## config.mk

```make
export PLATFORM = asap7
export DESIGN_NAME = uart_rx
export DESIGN_NICKNAME = d
export VERILOG_FILES = /design/src/rtl/uart_pkg.sv /design/src/rtl/uart_sync.sv /design/src/rtl/uart_rx.sv
export SDC_FILE = /design/constraint.sdc
export NUM_CORES = 1
export LEC_CHECK = 0
export BUFFER_PORTS_ARGS = -buffer_cell BUFx2_ASAP7_75t_R
export CAP_MARGIN = 20
export CORE_MARGIN = 2.5
export CORE_UTILIZATION = 50
export CORNER = TC
export DETAILED_ROUTE_END_ITERATION = 10
export GPL_TIMING_DRIVEN = 0
export HOLD_SLACK_MARGIN = 12.0
export PLACE_DENSITY_LB_ADDON = 0.08
export SETUP_SLACK_MARGIN = 40.0
export SYNTH_ARGS = -nofsm -noshare
export SYNTH_HDL_FRONTEND = slang
export SYNTH_SLANG_ARGS = --single-unit
```

## constraint.sdc

```tcl
# times in ps, capacitances in fF
create_clock -name CLK -period 353 [get_ports CLK]
set_input_delay 35.3 -clock CLK [delete_from_list [all_inputs] [get_ports CLK]]
set_output_delay 35.3 -clock CLK [all_outputs]
set_load 1 [all_outputs]
```

## src/rtl/uart_pkg.sv

```systemverilog
// Definitions shared by the UART receiver and transmitter.
// Covers the frame size, the line levels and the receive state encoding.
package uart_pkg;

  localparam int DATA_BITS  = 8;
  localparam int INDEX_BITS = $clog2(DATA_BITS);

  localparam logic START_BIT = 1'b0;
  localparam logic STOP_BIT  = 1'b1;

  typedef enum logic [2:0] {
    IDLE,
    START,
    DATA,
    STOP,
    BREAK
  } uart_state_t;

endpackage

```

## src/rtl/uart_sync.sv

```systemverilog
// Two-flop synchronizer that brings an asynchronous level into the CLK domain.
// The reset value is a parameter so that an idle line does not look like a start bit.
module uart_sync #(
  parameter logic RESET_VALUE = 1'b1
) (
  input  logic CLK,
  input  logic RESET,
  input  logic line,
  output logic synced
);

  logic meta;

  always_ff @(posedge CLK or posedge RESET) begin
    if (RESET) begin
      meta   <= RESET_VALUE;
      synced <= RESET_VALUE;
    end else begin
      meta   <= line;
      synced <= meta;
    end
  end

endmodule

```

## src/rtl/uart_rx.sv

```systemverilog
// UART receiver: 8 data bits, one stop bit, mid-bit sampling at CLKS_PER_BIT clocks per bit.
// It hands bytes over with valid/ready and flags framing and overrun errors.
module uart_rx
  import uart_pkg::*;
#(
  parameter int CLKS_PER_BIT = 16,
  parameter bit MSB_FIRST    = 1'b0
) (
  input  logic                 CLK,
  input  logic                 RESET,
  input  logic                 rx,
  input  logic                 data_ready,
  output logic [DATA_BITS-1:0] data,
  output logic                 data_valid,
  output logic                 framing_error,
  output logic                 overrun_error,
  output logic                 busy
);

  localparam logic [7:0]            BIT_END    = 8'(CLKS_PER_BIT);
  localparam logic [7:0]            HALF_BIT   = 8'(CLKS_PER_BIT / 2);
  localparam logic [INDEX_BITS-1:0] LAST_INDEX = INDEX_BITS'(DATA_BITS - 1);

  logic                  rx_s;
  uart_state_t           state, state_next;
  logic [7:0]            cnt, cnt_next;
  logic [INDEX_BITS-1:0] index, index_next;
  logic [INDEX_BITS-1:0] bit_pos;
  logic [DATA_BITS-1:0]  shift, shift_next;
  logic                  stop_sample;
  logic                  frame_good;
  logic                  frame_bad;

  uart_sync #(
    .RESET_VALUE(STOP_BIT)
  ) sync_rx (
    .CLK   (CLK),
    .RESET (RESET),
    .line  (rx),
    .synced(rx_s)
  );

  always_ff @(posedge CLK or posedge RESET) begin
    if (RESET) begin
      state <= IDLE;
      cnt   <= '0;
      index <= '0;
      shift <= '0;
    end else begin
      state <= state_next;
      cnt   <= cnt_next;
      index <= index_next;
      shift <= shift_next;
    end
  end

  // The first bit on the wire lands in bit 0 or bit 7 depending on bit order.
  assign bit_pos = MSB_FIRST ? (LAST_INDEX - index) : index;

  always_comb begin
    state_next = state;
    cnt_next   = cnt;
    index_next = index;
    shift_next = shift;
    case (state)
      IDLE: begin
        if (rx_s == START_BIT) begin
          state_next = START;
          cnt_next   = 8'd1;
        end
      end
      START: begin
        if (cnt == HALF_BIT) begin
          if (rx_s == START_BIT) begin
            state_next = DATA;
            cnt_next   = 8'd1;
            index_next = '0;
          end else begin
            state_next = IDLE;
            cnt_next   = '0;
          end
        end else begin
          cnt_next = cnt + 8'd1;
        end
      end
      DATA: begin
        if (cnt == BIT_END) begin
          shift_next[bit_pos] = rx_s;
          cnt_next            = 8'd1;
          index_next          = index + 1'b1;
          if (index == LAST_INDEX) begin
            state_next = STOP;
          end
        end else begin
          cnt_next = cnt + 8'd1;
        end
      end
      STOP: begin
        if (cnt == BIT_END) begin
          cnt_next   = '0;
          state_next = (rx_s == STOP_BIT) ? IDLE : BREAK;
        end else begin
          cnt_next = cnt + 8'd1;
        end
      end
      BREAK: begin
        if (rx_s == STOP_BIT) begin
          state_next = IDLE;
        end
      end
      default: begin
        state_next = IDLE;
        cnt_next   = '0;
        index_next = '0;
      end
    endcase
  end

  always_comb begin
    busy        = (state != IDLE);
    stop_sample = (state == STOP) && (cnt == BIT_END);
    frame_good  = stop_sample && (rx_s == STOP_BIT);
    frame_bad   = stop_sample && (rx_s != STOP_BIT);
  end

  // A finished byte is dropped rather than stalling the receiver when the consumer lags.
  always_ff @(posedge CLK or posedge RESET) begin
    if (RESET) begin
      data          <= '0;
      data_valid    <= 1'b0;
      framing_error <= 1'b0;
      overrun_error <= 1'b0;
    end else begin
      framing_error <= frame_bad;
      overrun_error <= frame_good && data_valid && !data_ready;
      if (frame_good && (!data_valid || data_ready)) begin
        data       <= shift;
        data_valid <= 1'b1;
      end else if (data_valid && data_ready) begin
        data_valid <= 1'b0;
      end
    end
  end

endmodule

```

* Yosys cells after proc, flatten, opt, wreduce, memory -nomap -nowiden *
Index checks and enable logic that the tools add are counted.

word-level totals
  flip-flop bits (word level) = 35
  input port bits = 4
  output and inout bits = 12

operators by class
  add/sub/neg operators = 2
  $lt $le $gt $ge = 2
  equality and inequality tests = 14
  multiplexer cells = 24
  bitwise logic cells = 3
  reduce and logical (&&, ||, !) cells = 19

operators by type and width
  operator                                                                             number
  8-bit one-hot mux with 5 select lines                                                1
  8-bit two-way mux                                                                    4
  3-bit two-way mux                                                                    10
  3-bit one-hot mux with 5 select lines                                                1
  2-bit != test, second input constant                                                 6
  3-bit one-hot mux with 3 select lines                                                1
  8-bit by 1-bit adder with 8-bit output, second input constant                        1
  8-bit bitwise mux                                                                    1
  8-bit by 4-bit == test with 1-bit output, second input constant                      1
  8-bit by 5-bit == test with 1-bit output, second input constant                      1
  1-bit logical AND                                                                    8
  3-bit by 2-bit == test with 1-bit output, second input constant                      2
  3-bit == test, second input constant                                                 2
  6-bit AND reduction                                                                  1
  3-bit by 4-bit less-than comparator with 1-bit output, second input constant         1
  1-bit two-way mux                                                                    4
  2-bit AND reduction                                                                  2
  4-bit AND reduction                                                                  1
  3-bit by 1-bit adder with 3-bit output, second input constant                        1
  1-bit demux with 3-bit select                                                        1
  3-bit by 1-bit == test with 1-bit output, second input constant                      1
  3-bit by 1-bit greater-or-equal comparator with 1-bit output, second input constant  1
  3-bit logical NOT                                                                    1
  1-bit inverter                                                                       3
  other kinds (7)                                                                      8

* Longest topological paths before layout *
Gate-level depths: netlist (run 1).

  word-level depth = 5
  mapped depth = 8

* By module *
From an unflattened synthesis (run 1), not the netlist that was laid out.

second synthesis, totals
  cells, all modules = 198
  area, all modules = 27.892 um^2

modules (own cells, without submodules)
  module     instances  cells an instance  area each (um^2)
  uart_rx    1          192                26.871
  uart_sync  1          6                  1.021

* Worst setup path after synthesis (run 1) *
OpenSTA, ideal clock, no wires.

  path kind = flip-flop to flip-flop
  from = register cnt[2]
  to = register index[2] (netlist: bit_pos[2])
  setup time = 26.0 ps
  arrival = 259.9 ps
  path slack = 67.2 ps
  stages on the path, launching flop included = 6
  clock period less this slack = 285.8 ps
  cell sequence = DFFASRHQNx1 -> AND4x2 -> AND5x2 -> NOR3x2 -> OR5x1 -> AOI22x1

on the way
  longest elaborated chain between the ends = 3
  elaborated cells between the ends (all ways) = 5
  those cells by class = 4 x eq/ne; 1 x reduce/logical

ends and longest elaborated chain
  what                                                                                                         line                          source
  start, declared                                                                                              uart_rx.sv:26                 logic [7:0] cnt, cnt_next;
  start signal, assigned                                                                                       uart_rx.sv:51                 cnt <= cnt_next;
  8-bit by 5-bit == test with 1-bit output / 8-bit by 4-bit == test with 1-bit output (equally long branches)  uart_rx.sv:87, uart_rx.sv:73
  2-bit != test (no source line)                                                                               --
  4-bit AND reduction (no source line) (*)                                                                     --
  end signal, assigned                                                                                         uart_rx.sv:52                 index <= index_next;
  end, declared                                                                                                uart_rx.sv:27                 logic [INDEX_BITS-1:0] index, index_next;

Every way passes the cells marked *; elsewhere a longest branch is shown, timed or not.
A chain may end at the register's enable or synchronous reset.

* Worst setup path in the final report (run 1) *
  from = register cnt[1]
  to = register index[2] (netlist: bit_pos[2])

The elaborated chain is that of the path after synthesis.

==> metrics.yaml, run 1 <==
grt_pass1_vias: 1626
cp.required_ps: 386
setup_viol: 0
synth_compound_area_share_pct: 12.4
fillers: 307
synth_fa_ha_area_share_pct: 0
drv_cap: 0
crit_type: "register to register"
globalplace.congestion: 0.515
core_um2: 51.6
start_util_pct: 53.3
synth_comb_area_leader: "simple AND/OR/NAND/NOR gates"
hold_viol_final: 0
synthesis.area_um2: 27.5
worstHoldPathType: "primary input to async pin"
numCtsBuffers: 5
antenna_left: 0
final_util_pct: 63.9
synth-main-ff-cell: "DFFASRHQNx1"
dr.pass1.iters: 4
clockBufferDepth: 2
synthArstFlopShare_pct: 100
wirelength_um: 449
wl_m4_um: 40
dieWidth_um: 12.4
fmax_mhz: 3270
drt-vias-per-instance: 5.91
post-place-ws_ps: 48.9
synth_xor_area_share_pct: 2.34
status: "finished, final reports clean"
syn_to_final_growth_pct: 19.9
critPathLaunchType: "register"
dp.cells: 292
cp-end-kind: "register"
synth_top_area_share_pct: 48.3
path_clk_slew_ps: 31
r2r_slack_ps: 47
rsz0062_at_grt: "false"
ys_seq_area_share_pct: 48.3
r2r_end: "bit_pos[2]$_DFFE_PP0P_"
fin_crit_ps: 306
pin_count: 16
synth_top_cells_by_area: "DFFASRHQNx1 (48%), NAND2x1 (6.4%), OA21x2 (4.5%), INVx1 (4.1%), AND4x1 (4.1%)"
grt_start_max_net_pins: 36
hpwl_um: 338
dr_total_vias: 1813
power.density_mw_per_mm2: 11000
worst_slew_pin_slew_ps: 93.5
crit_path_max_fanout: 7
synthMostInstantiatedCell: "DFFASRHQNx1"
yosysWarnings: 1
grt_usage_pct: 3.83
drive_gt1_share_pct: 27.8
dieArea_um2: 154
final_nets: 258
netlist_instances: 191
syn_area_per_cell_um2: 0.144
yosys.area.top_type: "DFFASRHQNx1"
cts-hold-fix-buffers: 4
seq_area_um2: 13.3
cts_sinks: 35
die_height_um: 12.4
post_drt_wl_per_cell_um: 1.46
slew_viol_final: 0
root_buffer: "BUFx2"
cts_tree: "done"
r2r_start: "cnt[1]$_DFFE_PP0P_"
ir_drop_v: 0.00199
stdcell_count: 307
grt_pass1_wl_um: 768
drt_iter0_markers: 66
synth_cell_type_count: 29
m2Wirelength_um: 189
fin_ws_ps: 46.8
finClkSkew_ps: 4.91
antenna_cells: 0
port_buffers: 15
multi_input_area_um2: 12.2
leakagePower_nw: 24.6
slew_headroom_pct: 70.8
grt.overflow.total: 0
finalCritPeriodShare_pct: 86.8
synthTopCellsByCount: "DFFASRHQNx1 (35), INVx1 (26), NAND2x1 (20)"
ctsHtreeMaxLevel: 2
rr_worst_depth: 5
cp.arrival_ps: 339
drcViolationCount: 0
clkLatencyLatePin_ps: 51
cts_setup_buffers: 0
setup-tns-final_ps: 0
m3WireLength_um: 213
cts_resized: 0
ys_seq_elements: 35
yosys.area_share.simple_pct: 29.6
rows: 26
[worst max-delay path by stage]
stage                            start                      to  cells after the start
floorplan           cnt[2]$_DFFE_PP0P_  bit_pos[2]$_DFFE_PP0P_                      5
global placement    cnt[1]$_DFFE_PP0P_  bit_pos[2]$_DFFE_PP0P_                      5
detailed placement  cnt[1]$_DFFE_PP0P_  bit_pos[2]$_DFFE_PP0P_                      5
CTS                 cnt[1]$_DFFE_PP0P_  bit_pos[2]$_DFFE_PP0P_                      5
global route        cnt[1]$_DFFE_PP0P_  bit_pos[2]$_DFFE_PP0P_                      5
finish              cnt[1]$_DFFE_PP0P_  bit_pos[2]$_DFFE_PP0P_                      5
[power breakdown]
part           internal [mW]  leakage (nW)  switching, mW  total [mW]
Combinational         0.0710          18.5         0.0702       0.141
Clock                 0.0317         0.784         0.0363      0.0681
Sequential             0.128          5.38         0.0248       0.153
[layout by cell type, fill, tap and decap left out, types with 3 or more instances in the layout]
| master | synthesis | layout |
|---|---|---|
| AND2x2 | 11 | 11 |
| BUFx6f | 2 | 4 |
| BUFx2 | 5 | 32 |
| AND4x1 | 11 | 11 |
| NAND2x1 | 20 | 20 |
| TIEHIx1 | 1 | 35 |
| AND3x1 | 11 | 11 |
| OA21x2 | 12 | 12 |
| AOI21x1 | 7 | 7 |
| OR3x1 | 11 | 11 |
| NOR2x1 | 6 | 6 |
| AO21x1 | 10 | 10 |
| DFFASRHQNx1 | 35 | 35 |
| AND5x1 | 3 | 3 |
| INVx1 | 26 | 26 |
[flip-flops by register name (all words and copies together) (netlist names)]
signal          flops
cnt                 8
data_valid          1
sync_rx.meta        1
sync_rx.synced      1
framing_error       1
shift               8
bit_pos             3
data                8
state               3
overrun_error       1
[kinds of logic after synthesis]
logic type | Yosys count
DFF | 35
buffers and inverters | 35
AOI/OAI and AO/OA | 33
xor gates and xnor gates | 4
and+or+nand+nor | 83
other | 1
[worst max-delay path, stage by stage, from the launching register on]
cell         delay, ps
DFFASRHQNx1         77
AND4x2              51
AND5x2              58
NOR3x2              32
OR5x1               52
AOI22x1             17
[stage by stage]
step	area (um^2)	hold WS (ps)	power [mW]
CTS	32.6	21.8	0.364
global placement	31.6	40.7	0.294
finish	32.9	15.6	0.362
floorplan	29.0	24.9	0.272
global route	32.9	12.0	0.379
detailed placement	31.6	40.8	0.296
[area by class of cell]
cell class	instances	share of cell area, %
plain buffers	9	2.52
flip-flops and latches	35	40.3
multi-input cells	120	37.0
tie cells	35	4.65
repair buffers	22	5.31
clock buffers	8	2.17
inverters	26	3.45
well taps	52	4.60
[per-layer routing]
layer  GRT usage [%]  vias to the layer above  share of wire (%)
M5             0.963                        0                1.3
M1                 -                      734                  -
M4              1.52                        9                8.9
M3              6.96                       82                 47
M6                 0                        0                  0
M2              9.22                      988                 42
M7                 0                        -                  0
(Power assumes the default switching activity.)
==> inputs of run 2 (changes only) <==
--- a/config.mk
+++ b/config.mk
@@ -7,9 +7,11 @@
 export LEC_CHECK = 0
 export BUFFER_PORTS_ARGS = -buffer_cell BUFx2_ASAP7_75t_R
 export CAP_MARGIN = 20
+export CORE_ASPECT_RATIO = 1.1
 export CORE_MARGIN = 2.5
 export CORE_UTILIZATION = 50
 export CORNER = TC
+export CTS_BUF_LIST = BUFx8_ASAP7_75t_R
 export DETAILED_ROUTE_END_ITERATION = 10
 export GPL_TIMING_DRIVEN = 0
 export HOLD_SLACK_MARGIN = 12.0
==> metrics.yaml, run 2 (same netlist as run 1, synthesis figures left out) <==
hpwl_um: 341
root_buffer: "BUFx8"
clockBufferDepth: 2
finalCritPeriodShare_pct: 85.4
drt-vias-per-instance: 5.87
critPathLaunchType: "register"
post_drt_wl_per_cell_um: 1.49
setup-tns-final_ps: 0
slew_viol_final: 0
post-place-ws_ps: 49.3
fin_ws_ps: 51.5
cp.arrival_ps: 329
numCtsBuffers: 5
dieWidth_um: 12.1
drv_cap: 0
grt_start_max_net_pins: 36
cp-end-kind: "register"
final_nets: 256
globalplace.congestion: 0.535
antenna_left: 0
cts_sinks: 35
syn_to_final_growth_pct: 21.3
crit_type: "register to register"
worst_slew_pin_slew_ps: 66.8
setup_viol: 0
hold_viol_final: 0
grt_usage_pct: 3.75
pin_count: 16
power_uw: 384
cts_setup_buffers: 0
drcViolationCount: 0
grt_pass1_vias: 1725
die_height_um: 12.8
dr.pass1.iters: 2
port_buffers: 15
finClkSkew_ps: 2.20
layout_common_cells: "DFFASRHQNx1 (35), TIEHIx1 (35), INVx1 (28), BUFx2 (23), NAND2x1 (20)"
antenna_cells: 0
cp.required_ps: 381
drt_iter0_markers: 105
rows: 28
worstHoldPathType: "primary input to async pin"
leakagePower_nw: 25.2
largest_registers: "cnt: 8 flops, data: 8 flops, shift: 8 flops"
power.density_mw_per_mm2: 11500
status: "finished, final reports clean"
clkLatencyLatePin_ps: 47
fillers: 300
slew_headroom_pct: 79.1
fmax_mhz: 3320
wirelength_um: 460
dr_total_vias: 1815
path_clk_slew_ps: 14
cts_tree: "done"
drive_gt1_share_pct: 26.5
ctsHtreeMaxLevel: 2
core_um2: 53.1
crit_path_max_fanout: 7
dieArea_um2: 154
fin_crit_ps: 301
grt.overflow.total: 0
start_util_pct: 51.8
ir_drop_v: 0.00209
grt_pass1_wl_um: 778
rsz0062_at_grt: "false"
-- run 2: worst paths after layout --
kind	start	endpoint	slack (ps)	cells past startpoint
setup / recovery	cnt[1]$_DFFE_PP0P_	bit_pos[2]$_DFFE_PP0P_	52	5
hold / removal	RESET	data[6]$_DFFE_PP0P_	13	3
setup reg to reg	cnt[1]$_DFFE_PP0P_	bit_pos[2]$_DFFE_PP0P_	52	5
hold reg to reg	sync_rx.meta$_DFF_PP1_	sync_rx.synced$_DFF_PP1_	48	1
max in group asynchronous	RESET	sync_rx.meta$_DFF_PP1_	267	4
min in group CLK	data_ready	data_valid$_DFFE_PP0P_	17	3
-- run 2: cell type report --
type	count	area (um^2)	area share [%]
Buffer	9	0.831	2.49
Clock buffer	5	0.875	2.62
Clock inverter	3	0.146	0.437
Inverter	26	1.14	3.41
Multi-Input combinational cell	120	12.2	36.6
Sequential cell	35	13.3	39.8
Tap cell	56	1.63	4.90
Tie cell	35	1.53	4.59
Timing Repair Buffer	20	1.72	5.16
-- run 2: worst max-delay path, stage by stage, from the launching register on --
cell	delay [ps]
DFFASRHQNx1	72
AND4x2	50
AND5x2	58
NOR3x2	32
OR5x1	52
AOI22x1	16
-- run 2: power breakdown --
group / internal [mW] / leakage [nW] / switching (mW)
logic: 0.0711 / 18.5 / 0.0699
registers: 0.130 / 5.38 / 0.0249
clock network: 0.0498 / 1.30 / 0.0390
total: 0.251 / 25.2 / 0.134
-- run 2: layer usage --
metal / GRT usage (%) / routed length, um
M7: 0 / 0
M2: 7.89 / 187
M6: 0 / 0
M5: 1.42 / 15
M4: 1.22 / 24
M3: 7.67 / 233
-- run 2: repair_timing --
item                      in CTS  in global routing
hold endpoints to repair       1                  4
resized for setup              0                  0
hold buffers                   2                  1
-- run 2: through the flow --
stage / hold slack (ps) / area (um^2) / std cells / utilization [%]
CTS: 16.4 / 32.8 / 306 / 61.9
global route: 13.0 / 33.3 / 309 / 62.8
detailed placement: 40.9 / 31.7 / 296 / 59.7
finish: 13.5 / 33.3 / 309 / 62.8
global placement: 40.8 / 31.7 / 296 / 59.7
floorplan: 24.9 / 29.0 / 225 / -
==> inputs of run 3 (changes only) <==
==> constraint.sdc (replaced) <==
# times in ps, capacitances in fF
create_clock -name CLK -period 290 [get_ports CLK]
set_input_delay 29 -clock CLK [delete_from_list [all_inputs] [get_ports CLK]]
set_output_delay 29 -clock CLK [all_outputs]
set_load 1 [all_outputs]
==> metrics.yaml, run 3 (same netlist as run 1, synthesis figures left out) <==
start_util_pct: 51.8
cp-end-kind: "register"
critPathLaunchType: "register"
antenna_cells: 0
placed_area_um2: 31.8
grt.overflow.total: 0
switching_power_uw: 184
final_nets: 278
worstHoldPathType: "primary input to async pin"
cts_tree: "done"
grt_start_max_net_pins: 36
cts_sinks: 35
cp.required_ps: 320
dieWidth_um: 12.1
drt_iter0_markers: 37
drt-vias-per-instance: 6.05
drv_cap: 0
port_buffers: 15
slew_viol_final: 0
ir_drop_v: 0.00409
clockBufferDepth: 2
worst_slew_pin_slew_ps: 74.4
finalCritPeriodShare_pct: 94.8
intPower_uw: 353
whs_ps: 12.4
seqPwrFrac_pct: 33.6
grt_pass1_wl_um: 862
antenna_left: 0
slew_headroom_pct: 76.8
grt_pass1_vias: 1847
r2r_end: "cnt[7]$_DFFE_PP0P_"
multi_input_area_um2: 12.6
fillers: 279
post_drt_wl_per_cell_um: 1.64
m3WireLength_um: 289
globalplace.congestion: 0.535
status: "finished, final reports clean"
clkLatencyLatePin_ps: 47
power.density_mw_per_mm2: 14700
seq_area_um2: 13.3
layout_common_cells: "DFFASRHQNx1 (35), TIEHIx1 (35), INVx1 (23), BUFx2 (21), NAND2x1 (18)"
path_clk_slew_ps: 15
dr.pass1.iters: 4
r2r_slack_ps: 15
fmax_mhz: 3640
root_buffer: "BUFx8"
drcViolationCount: 0
hold_viol_final: 0
leakagePower_nw: 31.6
design_area_um2: 36.4
die_height_um: 12.8
grt_usage_pct: 4.19
syn_to_final_growth_pct: 32.6
r2r_start: "cnt[1]$_DFFE_PP0P_"
dr_total_vias: 1998
fin_crit_ps: 275
crit_path_max_fanout: 2
largest_registers: "cnt: 8 flops, data: 8 flops, shift: 8 flops"
combPwrFrac_pct: 44.1
rows: 28
rsz0062_at_grt: "true"
m2Wirelength_um: 196
dieArea_um2: 154
drive_gt1_share_pct: 36.9
cp.arrival_ps: 305
hpwl_um: 350
finClkSkew_ps: 1.99
wl_m4_um: 37
core_um2: 53.1
p_clk_share_pct: 22.3
numCtsBuffers: 5
swShare_pct: 34.3
pin_count: 16
rr_worst_depth: 6
wirelength_um: 541
crit_type: "register to register"
setup_viol: 0
ctsHtreeMaxLevel: 2
[run 3: layout make-up]
class	count	area share (%)
flip-flops and latches	35	36.4
multi-input cells	120	34.6
repair buffers	42	10.8
well taps	56	4.48
tie cells	35	4.20
inverters	26	3.28
plain buffers	9	3.20
clock buffers	6	2.88
clock inverters	1	0.160
[run 3: power groups by stage]
stage	Clock [mW]	Sequential [mW]	Combinational, mW
floorplan	0	0.186	0.146
global placement	0	0.190	0.169
detailed placement	0	0.191	0.171
CTS	0.120	0.180	0.221
global route	0.125	0.182	0.247
finish	0.120	0.180	0.237
[run 3: how the worst max path moves through the flow]
stage | depth (start not counted) | end | start | slack [ps]
floorplan | 5 | bit_pos[2]$_DFFE_PP0P_ | cnt[1]$_DFFE_PP0P_ | 10
global placement | 5 | bit_pos[2]$_DFFE_PP0P_ | cnt[1]$_DFFE_PP0P_ | -8
detailed placement | 5 | bit_pos[2]$_DFFE_PP0P_ | cnt[1]$_DFFE_PP0P_ | -9
CTS | 6 | cnt[7]$_DFFE_PP0P_ | cnt[1]$_DFFE_PP0P_ | 18
global route | 6 | cnt[7]$_DFFE_PP0P_ | cnt[1]$_DFFE_PP0P_ | 13
finish | 6 | cnt[7]$_DFFE_PP0P_ | cnt[1]$_DFFE_PP0P_ | 15
[run 3: critical path, cell delays in order (launching register included)]
cell and delay [ps]:
DFFASRHQNx1 63, BUFx3 25, OR4x2 44, AO21x2 28, OR4x1 43, XOR2x2 35, AND2x2 19
[run 3: layer usage]
layer / up-vias / global-route usage [%] / part of all wire (%)
M3: 97 / 8.78 / 53
M2: 1108 / 8.71 / 36
M6: 0 / 0 / 0
M5: 0 / 1.52 / 3.3
M4: 20 / 1.27 / 6.8
M7: - / 0 / 0
M1: 773 / - / -
[run 3: through the flow]
step	setup TNS, ps	setup slack (ps)	instances	util (%)	power [mW]
after CTS	0	18.3	322	66.3	0.521
final	0	15.0	330	68.6	0.537
after global placement	-37.5	-8.36	296	60.0	0.359
after detailed placement	-27.8	-8.58	296	60.0	0.362
after floorplan	0	10.3	225	-	0.331
after global routing	0	12.6	330	68.6	0.555
[run 3: what timing repair did]
item,CTS,global route
hold endpoints to repair,2,6
endpoints found under the setup margin,29,23
setup buffers,15,5
hold buffers,3,1
resized for setup,16,8
pin swaps,12,10
cloned,1,0
